[src/rtl/dpram_pkg.sv]
// dpram_pkg: shared constants and types for the dual-port RAM copy engine.
//   DPRAM_DATA_W / DPRAM_ADDR_W : default RAM word and address widths (64x8)
//   LEN_W                       : width of a word count 0..2^ADDR_W
//   copy_state_t                : copy FSM state encoding
package dpram_pkg;

  localparam int DPRAM_DATA_W = 8;
  localparam int DPRAM_ADDR_W = 6;
  localparam int LEN_W        = DPRAM_ADDR_W + 1;

  typedef enum logic [1:0] {
    IDLE  = 2'd0,
    READ  = 2'd1,
    DRAIN = 2'd2,
    DONE  = 2'd3
  } copy_state_t;

endpackage

[src/rtl/dpram_copy_engine_if.sv]
// dpram_copy_engine_if: both ports of the dual-port RAM as seen by the engine.
//   addr_a/we_a/data_a : port A address / write enable / write data
//   q_a                : port A registered read data (valid one cycle after addr_a)
//   addr_b/we_b/data_b : port B address / write enable / write data
// Modports: master = copy engine, slave = RAM.
//
// Handshake semantics: the RAM ports carry no valid/ready pair. A write
// lands on every rising edge where we_b=1, and q_a always reflects the
// addr_a presented one cycle earlier. On the control side, start is a
// request qualified only by the engine not being mid-copy (busy=0); there
// is no ready, and a start seen while busy is dropped.
interface dpram_copy_engine_if #(
  parameter int DATA_W = 8,
  parameter int ADDR_W = 6
) ();

  logic [ADDR_W-1:0] addr_a;
  logic              we_a;
  logic [DATA_W-1:0] data_a;
  logic [DATA_W-1:0] q_a;
  logic [ADDR_W-1:0] addr_b;
  logic              we_b;
  logic [DATA_W-1:0] data_b;

  modport master (
    output addr_a, we_a, data_a, addr_b, we_b, data_b,
    input  q_a
  );

  modport slave (
    input  addr_a, we_a, data_a, addr_b, we_b, data_b,
    output q_a
  );

endinterface

[src/rtl/dpram_copy_engine_copy_addr_ctr.sv]
// copy_addr_ctr: loadable wrapping address counter with a remaining count.
//   clk, rst_n : clock, synchronous active-low reset
//   load       : load load_addr / load_cnt (takes priority over en)
//   en         : advance address by one (wraps mod 2^ADDR_W), count down
//   addr       : current address (registered)
//   last       : current address is the final one of the run
module copy_addr_ctr #(
  parameter int ADDR_W = 6
) (
  input  logic              clk,
  input  logic              rst_n,
  input  logic              load,
  input  logic [ADDR_W-1:0] load_addr,
  input  logic [ADDR_W:0]   load_cnt,
  input  logic              en,
  output logic [ADDR_W-1:0] addr,
  output logic              last
);

  localparam int LW = ADDR_W + 1;

  // Words still to be presented, including the one on addr right now.
  logic [ADDR_W:0] remaining;

  always_ff @(posedge clk) begin
    if (!rst_n) begin
      addr      <= '0;
      remaining <= '0;
    end else if (load) begin
      addr      <= load_addr;
      remaining <= load_cnt;
    end else if (en) begin
      addr      <= addr + ADDR_W'(1);
      remaining <= remaining - LW'(1);
    end
  end

  assign last = (remaining == LW'(1));

endmodule

[src/rtl/dpram_copy_engine.sv]
// dpram_copy_engine: block copy RAM[src..src+len-1] -> RAM[dst..dst+len-1],
// reading through port A and writing through port B, one word per clock.
//   clk, rst_n         : clock, synchronous active-low reset
//   start              : copy request, taken only when not mid-copy
//   src_addr, dst_addr : first source / destination word address
//   len                : word count 0..2^ADDR_W
//   busy, done         : copy in progress / one-cycle completion pulse
//   state_dbg          : current FSM state
//   checksum           : sum of written words (only with COPY_CHECKSUM_EN)
//   ram                : RAM port bundle (master side)
// Optional feature macro: COPY_CHECKSUM_EN adds the checksum output.
module dpram_copy_engine
  import dpram_pkg::*;
#(
  parameter int DATA_W = DPRAM_DATA_W,
  parameter int ADDR_W = DPRAM_ADDR_W
) (
  input  logic                clk,
  input  logic                rst_n,
  input  logic                start,
  input  logic [ADDR_W-1:0]   src_addr,
  input  logic [ADDR_W-1:0]   dst_addr,
  input  logic [ADDR_W:0]     len,
  output logic                busy,
  output logic                done,
  output copy_state_t         state_dbg,
`ifdef COPY_CHECKSUM_EN
  output logic [DATA_W-1:0]   checksum,
`endif
  dpram_copy_engine_if.master ram
);

  copy_state_t       state;
  logic [ADDR_W-1:0] delta;     // dst - src, so the write address trails the read address
  logic [ADDR_W-1:0] rd_addr;
  logic              rd_last;
  logic              accept;
  logic              ctr_load;
  logic              ctr_en;

  // DONE is the final cycle of a copy and the FSM is IDLE at the next edge,
  // so a start in DONE is taken just like one in IDLE (back-to-back copies).
  assign accept   = start && ((state == IDLE) || (state == DONE));
  assign ctr_load = accept && (len != '0);
  assign ctr_en   = (state == READ) && !rd_last;

  copy_addr_ctr #(.ADDR_W(ADDR_W)) u_rd_ctr (
    .clk       (clk),
    .rst_n     (rst_n),
    .load      (ctr_load),
    .load_addr (src_addr),
    .load_cnt  (len),
    .en        (ctr_en),
    .addr      (rd_addr),
    .last      (rd_last)
  );

  assign ram.addr_a = rd_addr;
  assign ram.we_a   = 1'b0;
  assign ram.data_a = '0;
  assign ram.data_b = ram.q_a;
  assign state_dbg  = state;

  always_ff @(posedge clk) begin
    if (!rst_n) begin
      state      <= IDLE;
      busy       <= 1'b0;
      done       <= 1'b0;
      delta      <= '0;
      ram.we_b   <= 1'b0;
      ram.addr_b <= '0;
    end else begin
      // Write side is the read side delayed one cycle: the read issued in a
      // READ cycle returns its data while the matching write is presented.
      ram.we_b <= (state == READ);
      if (state == READ) begin
        ram.addr_b <= rd_addr + delta;
      end
      done <= 1'b0;
      case (state)
        IDLE, DONE: begin
          if (start) begin
            delta <= dst_addr - src_addr;
            if (len == '0) begin
              state <= DONE;
              done  <= 1'b1;
            end else begin
              state <= READ;
              busy  <= 1'b1;
            end
          end else begin
            state <= IDLE;
          end
        end
        READ: begin
          if (rd_last) state <= DRAIN;
        end
        DRAIN: begin
          state <= DONE;
          done  <= 1'b1;
          busy  <= 1'b0;
        end
        default: state <= IDLE;
      endcase
    end
  end

`ifdef COPY_CHECKSUM_EN
  always_ff @(posedge clk) begin
    if (!rst_n) begin
      checksum <= '0;
    end else if (accept) begin
      checksum <= '0;
    end else if (ram.we_b) begin
      checksum <= checksum + ram.data_b;
    end
  end
`endif

endmodule
[src/flat_wrapper.sv]
// flat-port wrapper written by rule: the top's interface ports become plain ports
module dpram_copy_engine_flat import dpram_pkg::*;
#(
  parameter int DATA_W = DPRAM_DATA_W,
  parameter int ADDR_W = DPRAM_ADDR_W
)
  (clk, rst_n, start, src_addr, dst_addr, len, busy, done, state_dbg, ram_addr_a, ram_we_a, ram_data_a, ram_addr_b, ram_we_b, ram_data_b, ram_q_a);
  dpram_copy_engine_if #(.DATA_W(DATA_W), .ADDR_W(ADDR_W)) ram_i ();
  input  logic clk;
  input  logic rst_n;
  input  logic start;
  input  logic [ADDR_W-1:0] src_addr;
  input  logic [ADDR_W-1:0] dst_addr;
  input  logic [ADDR_W:0] len;
  output logic busy;
  output logic done;
  output copy_state_t state_dbg;
  output wire logic [$bits(ram_i.addr_a)-1:0] ram_addr_a;
  output wire logic [$bits(ram_i.we_a)-1:0] ram_we_a;
  output wire logic [$bits(ram_i.data_a)-1:0] ram_data_a;
  output wire logic [$bits(ram_i.addr_b)-1:0] ram_addr_b;
  output wire logic [$bits(ram_i.we_b)-1:0] ram_we_b;
  output wire logic [$bits(ram_i.data_b)-1:0] ram_data_b;
  input wire logic [$bits(ram_i.q_a)-1:0] ram_q_a;
  assign ram_addr_a = ram_i.addr_a;
  assign ram_we_a = ram_i.we_a;
  assign ram_data_a = ram_i.data_a;
  assign ram_addr_b = ram_i.addr_b;
  assign ram_we_b = ram_i.we_b;
  assign ram_data_b = ram_i.data_b;
  assign ram_i.q_a = ram_q_a;
  dpram_copy_engine #(.DATA_W(DATA_W), .ADDR_W(ADDR_W)) u_core (.clk(clk), .rst_n(rst_n), .start(start), .src_addr(src_addr), .dst_addr(dst_addr), .len(len), .busy(busy), .done(done), .state_dbg(state_dbg), .ram(ram_i));
endmodule
[config.mk]
export PLATFORM = asap7
export DESIGN_NAME = dpram_copy_engine_flat
export DESIGN_NICKNAME = d
export VERILOG_FILES = /design/src/rtl/dpram_pkg.sv /design/src/rtl/dpram_copy_engine_if.sv /design/src/rtl/dpram_copy_engine_copy_addr_ctr.sv /design/src/rtl/dpram_copy_engine.sv /design/src/flat_wrapper.sv
export SDC_FILE = /design/constraint.sdc
export NUM_CORES = 1
export LEC_CHECK = 0
export BUFFER_PORTS_ARGS = -buffer_cell BUFx4_ASAP7_75t_R
export CAP_MARGIN = 20
export CORE_MARGIN = 1
export CORE_UTILIZATION = 45
export CORNER = BC
export CTS_BUF_LIST = BUFx16f_ASAP7_75t_R
export CTS_CLUSTER_DIAMETER = 40
export DETAILED_ROUTE_END_ITERATION = 8
export PLACE_DENSITY = 0.81
export SLEW_MARGIN = 0
export SYNTH_ARGS = -nofsm -noshare
export SYNTH_HDL_FRONTEND = slang
export SYNTH_SLANG_ARGS = --single-unit
[constraint.sdc]
# times in ps, capacitances in fF
create_clock -name clk -period 240 [get_ports clk]
set_input_delay 48 -clock clk [delete_from_list [all_inputs] [get_ports clk]]
set_output_delay 48 -clock clk [all_outputs]
set_load 1 [all_outputs]
==> results of run 1 <==
==> metrics by stage <==
step | cells | power, W | setup WS (ps) | hold slack [ps]
6_report | 333 | 0.000778 | 44.2 | 43.7
5_1_grt | 333 | 0.000794 | 37.2 | 43.5
4_1_cts | 333 | 0.000778 | 44.9 | 42.8
3_5_place_dp | 325 | 0.000492 | 32.5 | 51.4
3_3_place_gp | 325 | 0.000490 | 35.7 | 51.2
2_1_floorplan | 253 | 0.000450 | 50.9 | 50.5
==> cells by family (layout without fill, tap and decap cells) <==
kind of cell	count (synthesis)	in the layout	synth area share
compound gates	66	66	0.270
xor+xnor	20	20	0.105
fa+ha+maj	9	9	0.0430
buf+inv	60	80	0.118
flops	30	30	0.284
other cells	1	9	0.00142
simple gates	59	59	0.180
==> worst max-delay path, delay by kind of cell, from the launching register on <==
| family | cells | cell delay, ps |
|---|---|---|
| buffers and inverters | 1 | 21 |
| XOR/XNOR | 1 | 29 |
| AO/OA/AOI/OAI | 2 | 49 |
| AND/OR/NAND/NOR | 2 | 32 |
| flip-flops | 1 | 59 |
==> metal layers <==
metal	track usage	vias up	routed length (µm)
M3	0.133	170	284
M4	0.0251	56	63
M7	0	-	0
M1	-	869	-
M5	0.0366	2	40
M2	0.149	1213	216
M6	0.000604	0	0
==> power breakdown <==
| group | leakage, nW | switching (W) | total [W] | internal [W] |
|---|---|---|---|---|
| logic | 16.8 | 0.0000980 | 0.000236 | 0.000138 |
| clock network | 1.76 | 0.0000942 | 0.000289 | 0.000195 |
| registers | 4.85 | 0.0000276 | 0.000253 | 0.000225 |
| total | 23.4 | 0.000220 | 0.000778 | 0.000558 |
==> sequential cells by signal, summed over array words and instances (netlist names) <==
| name | flops |
|---|---|
| u_core.u_rd_ctr.remaining | 7 |
| u_core.delta | 6 |
| u_core.ram.addr_b | 6 |
| u_core.u_rd_ctr.addr | 6 |
| u_core.state_dbg | 2 |
| u_core.busy | 1 |
| u_core.done | 1 |
| u_core.ram.we_b | 1 |
==> worst max path at each step <==
stage,slack (ps),cells past startpoint,endpoint
after floorplan,51,7,u_core.ram.addr_b[4]
after global placement,36,8,u_core.delta[4]
final,44,6,u_core.u_rd_ctr.remaining[2]
after global routing,37,6,u_core.u_rd_ctr.remaining[2]
after detailed placement,32,8,u_core.delta[4]
after CTS,45,6,u_core.u_rd_ctr.remaining[2]
==> cell usage after synthesis, types with 3 or more instances <==
master,n
MAJx2,7
NAND2x1,13
INVx1,31
OA211x2,16
OR2x2,3
BUFx2,24
AND2x2,13
AND3x1,8
OA21x2,15
AO22x1,5
DFFHQNx1,30
NOR2x1,6
XNOR2x2,11
AO21x1,8
AO221x1,3
OR5x1,3
XOR2x2,8
OR3x1,4
OA22x2,4
==> final cells by class <==
| class | instances | area (µm²) | area share |
|---|---|---|---|
| Sequential cell | 30 | 8.75 | 0.239 |
| Tap cell | 60 | 1.75 | 0.0478 |
| Timing Repair Buffer | 40 | 4.05 | 0.111 |
| Clock inverter | 3 | 0.204 | 0.00558 |
| Tie cell | 9 | 0.394 | 0.0108 |
| Clock buffer | 5 | 1.60 | 0.0439 |
| Inverter | 32 | 1.41 | 0.0387 |
| Multi-Input combinational cell | 154 | 18.4 | 0.503 |
==> reports/results.tsv, run 1 <==
metric	value	unit
worst path arrival time	222	ps
FF+latch count, synth	30	
H-tree levels	2	
Reg2Reg Depth	6	
Setup Crit Path Kind	register to register	
startpoint types	register	
FF-to-FF Start	u_core.state_dbg[1]	
R2R Setup Slk	44	ps
ys flop type	DFFHQNx1	
CTS resizes	0	
global route total overflow	0	
Syn Inst Count	245	
Initial Util	0.464	
setup TNS	0	ps
CP endpoint kind	register	
hold_buf cts	0	
Final Skew	1.74	ps
Final Core Density	0.550	
min cycle time layout	196	ps
Setup crit start	u_core.state_dbg[1]	
LEAKAGE	23.4	nW
R2R Path End	u_core.u_rd_ctr.remaining[2]	
Bufs on Longest Clock Path	2	
# setup viols final	0	
WP data required	266	ps
most used cell, CP	AND2x2	
detailed placement HPWL	459	µm
drt first-iter violations	48	
Tcrit/Tclk final	0.816	
Ys Warns	1	
Die ar.	106	µm²
final instance area	36.6	µm²
Die H	10.3	µm
most frequent cells in the layout	BUFx4 (38), INVx1 (31), DFFHQNx1 (30)	
DR vias/cell	6.94	
DRT antenna net count	0	
Synth async-reset ratio	0	
first-pass detailed-route iteration total	3	
core box area	66.5	µm²
share of cells above drive strength 1	0.487	
clk root buf	BUFx16f	
Post-DP Area	34.8	µm²
critical path's slowest cell	DFFHQNx1	
# fillers	343	
post-synth design cell area	30.8	µm²
CP Cell Sequence	XNOR2x1 -> OA211x2 -> BUFx3 -> AND2x2 -> AO21x1 -> AND2x2	
TritonCTS Buffers	5	
Routed WL per cell	1.82	µm
final layout net count	304	
Crit path largest cell delay	59	ps
Power Density	21300	mW/mm²
Diodes inserted	0	
Area Overhead vs Synth	18.6	%
most common cell after layout, fill and taps aside	BUFx4	
CTS sink count	30	
class of the worst hold path	input pin to register	
CTS tree	done	
Die X	10.3	µm
Global Route Usage Sum	0.0703	
RSZ-0062 raised after global routing	no	
Mean Syn Cell Area	0.126	µm²
Max Freq	5.11	GHz
I/O pin total	64	
final WL	605	µm
Peak VDD IR	8.38	mV
synth top area cells	DFFHQNx1 (28%), OA211x2 (6.1%), XNOR2x2 (5.7%)	
Crit Path Max Fanout	10	
global-route wire length before repair	965	µm
FP Rows	30	
maxcap violations	0	
Synth cell types	43	
status	completed	
vias in the first global route	2088	
Slew @ Worst Pin	71.8	ps
share of the synthesized area in the top cell type	0.284	
Clock Latency Late Sink	31	ps
slew margin rel.	0.776	
Clk pin slew, worst setup/hold paths	8	ps
Seq/Total Area, Yosys	0.284	
dominant cell type by area after synthesis	DFFHQNx1	
Post-CTS Setup Inserts	0	
Placer Congestion	0.496	
hold path cells	3	
# DRC	0	
hold path startpoint	src_addr[1]	
Final Hold Viols	0	
PortBufs	38	
DR vias	2310	
WHS Endpoint	u_core.u_rd_ctr.addr[1]	
pin count of the biggest net entering global routing	28	
Slew Viols, Final	0	
Note: power is estimated with default switching activity, not from simulation.
==> run 2, diff against run 1 <==
Settings changed: ABC_AREA from default to 1, PLACE_DENSITY 0.81 to 0.8.
Clock period 240 ps to 200 ps, I/O delays scaled along.
==> run 2 against run 1 <==
- routed wire length down 8.9%
- final area grew 7.1%
- total power grew 21%
- first-iteration DRC count fell by 77%
- worst hold slack got worse by 13 ps
- synthesized cell count up 14%
- critical path depth is 1 higher
- critical path type unchanged
- critical endpoint is now u_core.u_rd_ctr.addr[2]
==> reports/results.tsv, run 2 <==
metric	value	unit	change
Seq/Total Area, Yosys	0.270		-0.0143
# DRC	0		unchanged
Slew @ Worst Pin	53.1	ps	-18.7 ps
Max Freq	5.33	GHz	+4.3%
first-pass detailed-route iteration total	2		-1
setup TNS	0	ps	unchanged
FF-to-FF Start	u_core.state_dbg[0]		
WP data required	219	ps	-48 ps
slew margin rel.	0.834		+0.0585
top cells by count, synth	INVx1 (48), DFFHQNx1 (30), NAND2x1 (28)		
Routed WL per cell	1.45	µm	-20%
Setup Crit Path Kind	register to register		
Die H	10.5	µm	+2.1%
PortBufs	38		unchanged
most used cell, CP	AOI21x1		
share of the synthesized area in the top cell type	0.270		-0.0143
CP endpoint kind	register		
core box area	70.5	µm²	+6.1%
Final Skew	1.88	ps	+0.142 ps
CTS sink count	30		unchanged
routed length on M4	45	µm	-29%
FP Rows	31		+3.3%
CTS tree	done		
clk root buf	BUFx16f		
RSZ-0062 raised after global routing	no		
Clock Latency Late Sink	31	ps	about the same
maxcap violations	0		unchanged
most frequent cells in the layout	INVx1 (48), BUFx4 (38), DFFHQNx1 (30)		
drt first-iter violations	11		-77%
Hold Slack	30.3	ps	-13.4 ps
Post-CTS Setup Inserts	0		unchanged
pin count of the biggest net entering global routing	13		-54%
CTS resizes	0		unchanged
H-tree levels	2		unchanged
Setup crit start	u_core.state_dbg[0]		
Slew Viols, Final	0		unchanged
Reg area	8.75	µm²	unchanged
hold path startpoint	src_addr[5]		
# fillers	371		+8.2%
Post-DP Area	37.4	µm²	+7.7%
Ys Warns	1		unchanged
max FFs per register	7		unchanged
Multi-input gate area	19.4	µm²	+5.5%
Power Density	24000	mW/mm²	+13%
Initial Util	0.460		-0.00330
Die ar.	110	µm²	+4.2%
Diodes inserted	0		unchanged
Global Route Usage Sum	0.0653		-0.00502
Syn Inst Count	279		+14%
detailed placement HPWL	460	µm	+0.20%
global-route wire length before repair	930	µm	-3.6%
worst path arrival time	206	ps	-16 ps
critical path's slowest cell	DFFHQNx1		
# setup viols final	0		unchanged
post-synth design cell area	32.5	µm²	+5.3%
M3 WL	266	µm	-6.3%
wire length on M2	207	µm	-4.2%
class of the worst hold path	input pin to register		
Placer Congestion	0.509		+2.6%
Tcrit/Tclk final	0.938		+0.123
LEAKAGE	24.6	nW	+4.8%
Area Overhead vs Synth	20.7	%	
Peak VDD IR	6.95	mV	-17%
status	completed		
startpoint types	register		
share of cells above drive strength 1	0.344		-0.143
FF+latch count, synth	30		unchanged
Mean Syn Cell Area	0.116	µm²	-7.5%
final instance area	39.2	µm²	+7.1%
most common cell after layout, fill and taps aside	INVx1		
min cycle time layout	188	ps	-8.11 ps
hold_buf cts	0		unchanged
Synth async-reset ratio	0		unchanged
CP Cell Sequence	INVx5 -> NAND2x2 -> AOI21x1 -> BUFx6f -> NAND2x1 -> XOR2x2 -> AOI21x1		
global route total overflow	0		unchanged
TritonCTS Buffers	5		unchanged
synth top area cells	DFFHQNx1 (27%), AOI21x1 (8.3%), NAND2x1 (7.5%)		
Crit Path Max Fanout	11		+1
DR vias	2142		-7.3%
Largest Register	u_core.u_rd_ctr.remaining		
Clk pin slew, worst setup/hold paths	8	ps	about the same
final layout net count	349		+15%
most common cell in the synthesized netlist	INVx1		
I/O pin total	64		unchanged
Synth cell types	33		-23%
Final Hold Viols	0		unchanged
ys flop type	DFFHQNx1		
Die X	10.5	µm	+2.1%
vias in the first global route	2157		+3.3%
final WL	551	µm	-8.9%
Crit path largest cell delay	54	ps	-5 ps
dominant cell type by area after synthesis	DFFHQNx1		
DRT antenna net count	0		unchanged
DR vias/cell	5.65		-19%
Bufs on Longest Clock Path	2		unchanged
==> run 2: cell count changes after synthesis, moves of 5 or more <==
cell     delta
MAJx2       -5
OAI21x1    +14
AOI21x1    +21
INVx1      +17
NAND2x1    +15
NOR2x1     +18
OA211x2    -15
OA21x2      -5
==> run 2: layout make-up <==
type	instances	share of cell area
Multi-Input combinational cell	173	0.496
Sequential cell	30	0.223
Timing Repair Buffer	47	0.121
Inverter	51	0.0596
Tap cell	62	0.0462
Clock buffer	5	0.0410
Tie cell	9	0.0101
Clock inverter	2	0.00335
==> run 2: per-stage QoR <==
stage	std cells	setup slack, ps	power (W)	util
finish	379	12.4	0.000940	0.555
global route	379	6.65	0.000965	0.555
CTS	379	13.8	0.000944	0.555
detailed placement	372	13.1	0.000609	0.531
global placement	372	15.3	0.000606	0.531
floorplan	287	26.1	0.000552	-
==> run 2: kinds of logic after synthesis <==
| kind of cell | share of synthesized area |
|---|---|
| buf+inv | 0.131 |
| xor+xnor | 0.0889 |
| fa+ha+maj | 0.0207 |
| other cells | 0.00135 |
| simple gates | 0.245 |
| flops | 0.270 |
| compound gates | 0.244 |
==> run 2: power breakdown <==
group | switching [W] | internal [W] | total [W]
combinational | 0.000156 | 0.000154 | 0.000310
clock | 0.000105 | 0.000231 | 0.000335
sequential | 0.0000267 | 0.000267 | 0.000294
==> run 2: path summary, 6_finish.rpt <==
path	to	slack [ps]	cells after the start
worst max-delay path	u_core.u_rd_ctr.addr[2]	12	7
worst min-delay path	u_core.u_rd_ctr.addr[5]	30	3
worst max register to register	u_core.u_rd_ctr.addr[2]	12	7
worst min register to register	u_core.ram.addr_b[1]	35	1
==> run 2: critical path: cells and delay by family (launching register included) <==
kind / cells / cell delay (ps)
flip-flops: 1 / 54
buffers and inverters: 2 / 33
AO/OA/AOI/OAI: 2 / 32
AND/OR/NAND/NOR: 2 / 30
XOR/XNOR: 1 / 23
==> run 2: layer usage <==
layer	vias up	track usage
M5	2	0.0283
M6	0	0.000586
M3	95	0.132
M7	-	0
M4	46	0.0253
M2	1085	0.133
M1	914	-
==> run 3, diff against run 2 <==
Settings changed: CELL_PAD_IN_SITES_DETAIL_PLACEMENT from default to 0, CELL_PAD_IN_SITES_GLOBAL_PLACEMENT from default to 1, CORE_UTILIZATION 45 to 40, PLACE_DENSITY 0.8 to 0.9.
==> run 3 against run 2 <==
- routed wire length increased by 3.6%
- sequential share of layout area decreased by 0.13 points
- die area increased by 10%
- first-iteration DRC count increased to 5.2 times the previous value
- clock skew about the same
- fmax increased by 3.1%
- total power increased by 0.28%
- critical path type unchanged
- largest cell class unchanged
- largest power group unchanged
==> reports/results.tsv, run 3 (synthesis results as in run 2) <==
metric	value	unit	change
Final Hold Viols	0		unchanged
drt first-iter violations	57		+46
most common cell after layout, fill and taps aside	INVx1		
detailed placement HPWL	486	µm	+5.7%
Largest Register	u_core.u_rd_ctr.remaining		
Slew Viols, Final	0		unchanged
maxcap violations	0		unchanged
global-route wire length before repair	962	µm	+3.4%
vias in the first global route	2256		+4.6%
setup TNS	0	ps	unchanged
Final Skew	1.87	ps	-0.00779 ps
DRT antenna net count	0		unchanged
H-tree levels	2		unchanged
R2R Path End	u_core.u_rd_ctr.addr[2]		
# DRC	0		unchanged
class of the worst hold path	input pin to register		
Area Overhead vs Synth	21.4	%	
CTS tree	done		
I/O pin total	64		unchanged
first-pass detailed-route iteration total	2		unchanged
Initial Util	0.406		-0.0539
Slew @ Worst Pin	56.4	ps	+3.33 ps
core box area	79.9	µm²	+13%
Peak VDD IR	6.81	mV	-2.0%
slew margin rel.	0.824		-0.0104
clk root buf	BUFx16f		
status	completed		
min cycle time layout	182	ps	-5.56 ps
hold_buf cts	0		unchanged
CTS resizes	0		unchanged
Clk pin slew, worst setup/hold paths	7	ps	about the same
Reg2Reg Depth	7		unchanged
DR vias	2202		+2.8%
Die X	11.0	µm	+4.9%
DR vias/cell	5.72		+1.2%
final layout net count	350		+0.29%
Routed WL per cell	1.48	µm	+2.0%
Setup Crit Path Kind	register to register		
PortBufs	38		unchanged
# setup viols final	0		unchanged
FF-to-FF Start	u_core.state_dbg[0]		
Power Density	23900	mW/mm²	-0.31%
Die H	11.0	µm	+4.9%
hold path startpoint	src_addr[5]		
worst path arrival time	202	ps	-5 ps
pin count of the biggest net entering global routing	13		unchanged
FP Rows	33		+6.5%
RSZ-0062 raised after global routing	no		
wire length on M2	216	µm	+4.3%
Max Freq	5.49	GHz	+3.1%
hold path cells	3		unchanged
share of cells above drive strength 1	0.345		+0.000979
Bufs on Longest Clock Path	2		unchanged
Tcrit/Tclk final	0.910		-0.0278
R2R Setup Slk	18	ps	+6 ps
M3 WL	276	µm	+3.8%
WP data required	220	ps	about the same
Die ar.	121	µm²	+10%
# fillers	425		+15%
Placer Congestion	0.518		+1.9%
global route total overflow	0		unchanged
total power	0.000942	W	+0.28%
final worst slack	17.9	ps	+5.56 ps
WHS Endpoint	u_core.u_rd_ctr.addr[5]		
Diodes inserted	0		unchanged
most frequent cells in the layout	INVx1 (49), BUFx4 (38), DFFHQNx1 (30)		
LEAKAGE	24.6	nW	+0.11%
Clock Latency Late Sink	31	ps	about the same
routed length on M4	45	µm	unchanged
CTS sink count	30		unchanged
CP endpoint kind	register		
Global Route Usage Sum	0.0612		-0.00410
Post-CTS Setup Inserts	0		unchanged
Crit Path Max Fanout	8		-3
final WL	571	µm	+3.6%
startpoint types	register		
Setup WS pre-CTS	15.6	ps	+2.55 ps
TritonCTS Buffers	5		unchanged
max FFs per register	7		unchanged
[run 3: cell types whose count changed in the layout (fill, tap and decap cells not counted)]
cell / change
INVx2: +1
INVx3: -1
BUFx3: +1
INVx1: +1
[run 3: power breakdown]
part	total, W	internal (W)	switching (W)
Clock	0.000337	0.000231	0.000106
Combinational	0.000309	0.000154	0.000155
Sequential	0.000296	0.000267	0.0000288
Total	0.000942	0.000652	0.000290
[run 3: critical path: stages (launching register included)]
cell,delay [ps]
DFFHQNx1,53
INVx5,8
NAND2x2,16
AOI21x1,19
BUFx3,24
NAND2x1,15
XOR2x2,23
AOI21x1,9
[run 3: routing by layer]
| layer | global-route usage | vias to the layer above |
|---|---|---|
| M1 | - | 917 |
| M2 | 0.128 | 1144 |
| M3 | 0.120 | 94 |
| M4 | 0.0208 | 43 |
| M5 | 0.0292 | 4 |
| M6 | 0.00105 | 0 |
| M7 | 0 | - |
[run 3: worst max-delay path by stage]
stage                             start                           end  slack [ps]  cells after the start
global route        u_core.state_dbg[0]       u_core.u_rd_ctr.addr[1]          11                      8
floorplan           u_core.state_dbg[0]  u_core.u_rd_ctr.remaining[0]          26                      6
finish              u_core.state_dbg[0]       u_core.u_rd_ctr.addr[2]          18                      7
CTS                 u_core.state_dbg[0]       u_core.u_rd_ctr.addr[2]          18                      7
global placement    u_core.state_dbg[0]       u_core.u_rd_ctr.addr[2]          19                      7
detailed placement               len[6]       u_core.u_rd_ctr.addr[1]          16                      9
[run 3: area by class of cell]
type | count | area, µm² | area share
repair buffers | 48 | 4.81 | 0.122
clock inverters | 3 | 0.160 | 0.00407
tie cells | 9 | 0.394 | 0.00999
clock buffers | 5 | 1.60 | 0.0407
flip-flops and latches | 30 | 8.75 | 0.222
inverters | 51 | 2.33 | 0.0592
multi-input cells | 173 | 19.4 | 0.493
well taps | 66 | 1.92 | 0.0489
[run 3: stage by stage]
stage               area, µm²  hold slack, ps  instances  utilization
finish                   39.4            30.3        385        0.493
global route             39.4            31.2        385        0.493
floorplan                32.8            33.4        287            -
detailed placement       37.6            34.5        377        0.471
global placement         37.6            34.2        377        0.471
CTS                      39.4            29.1        385        0.493
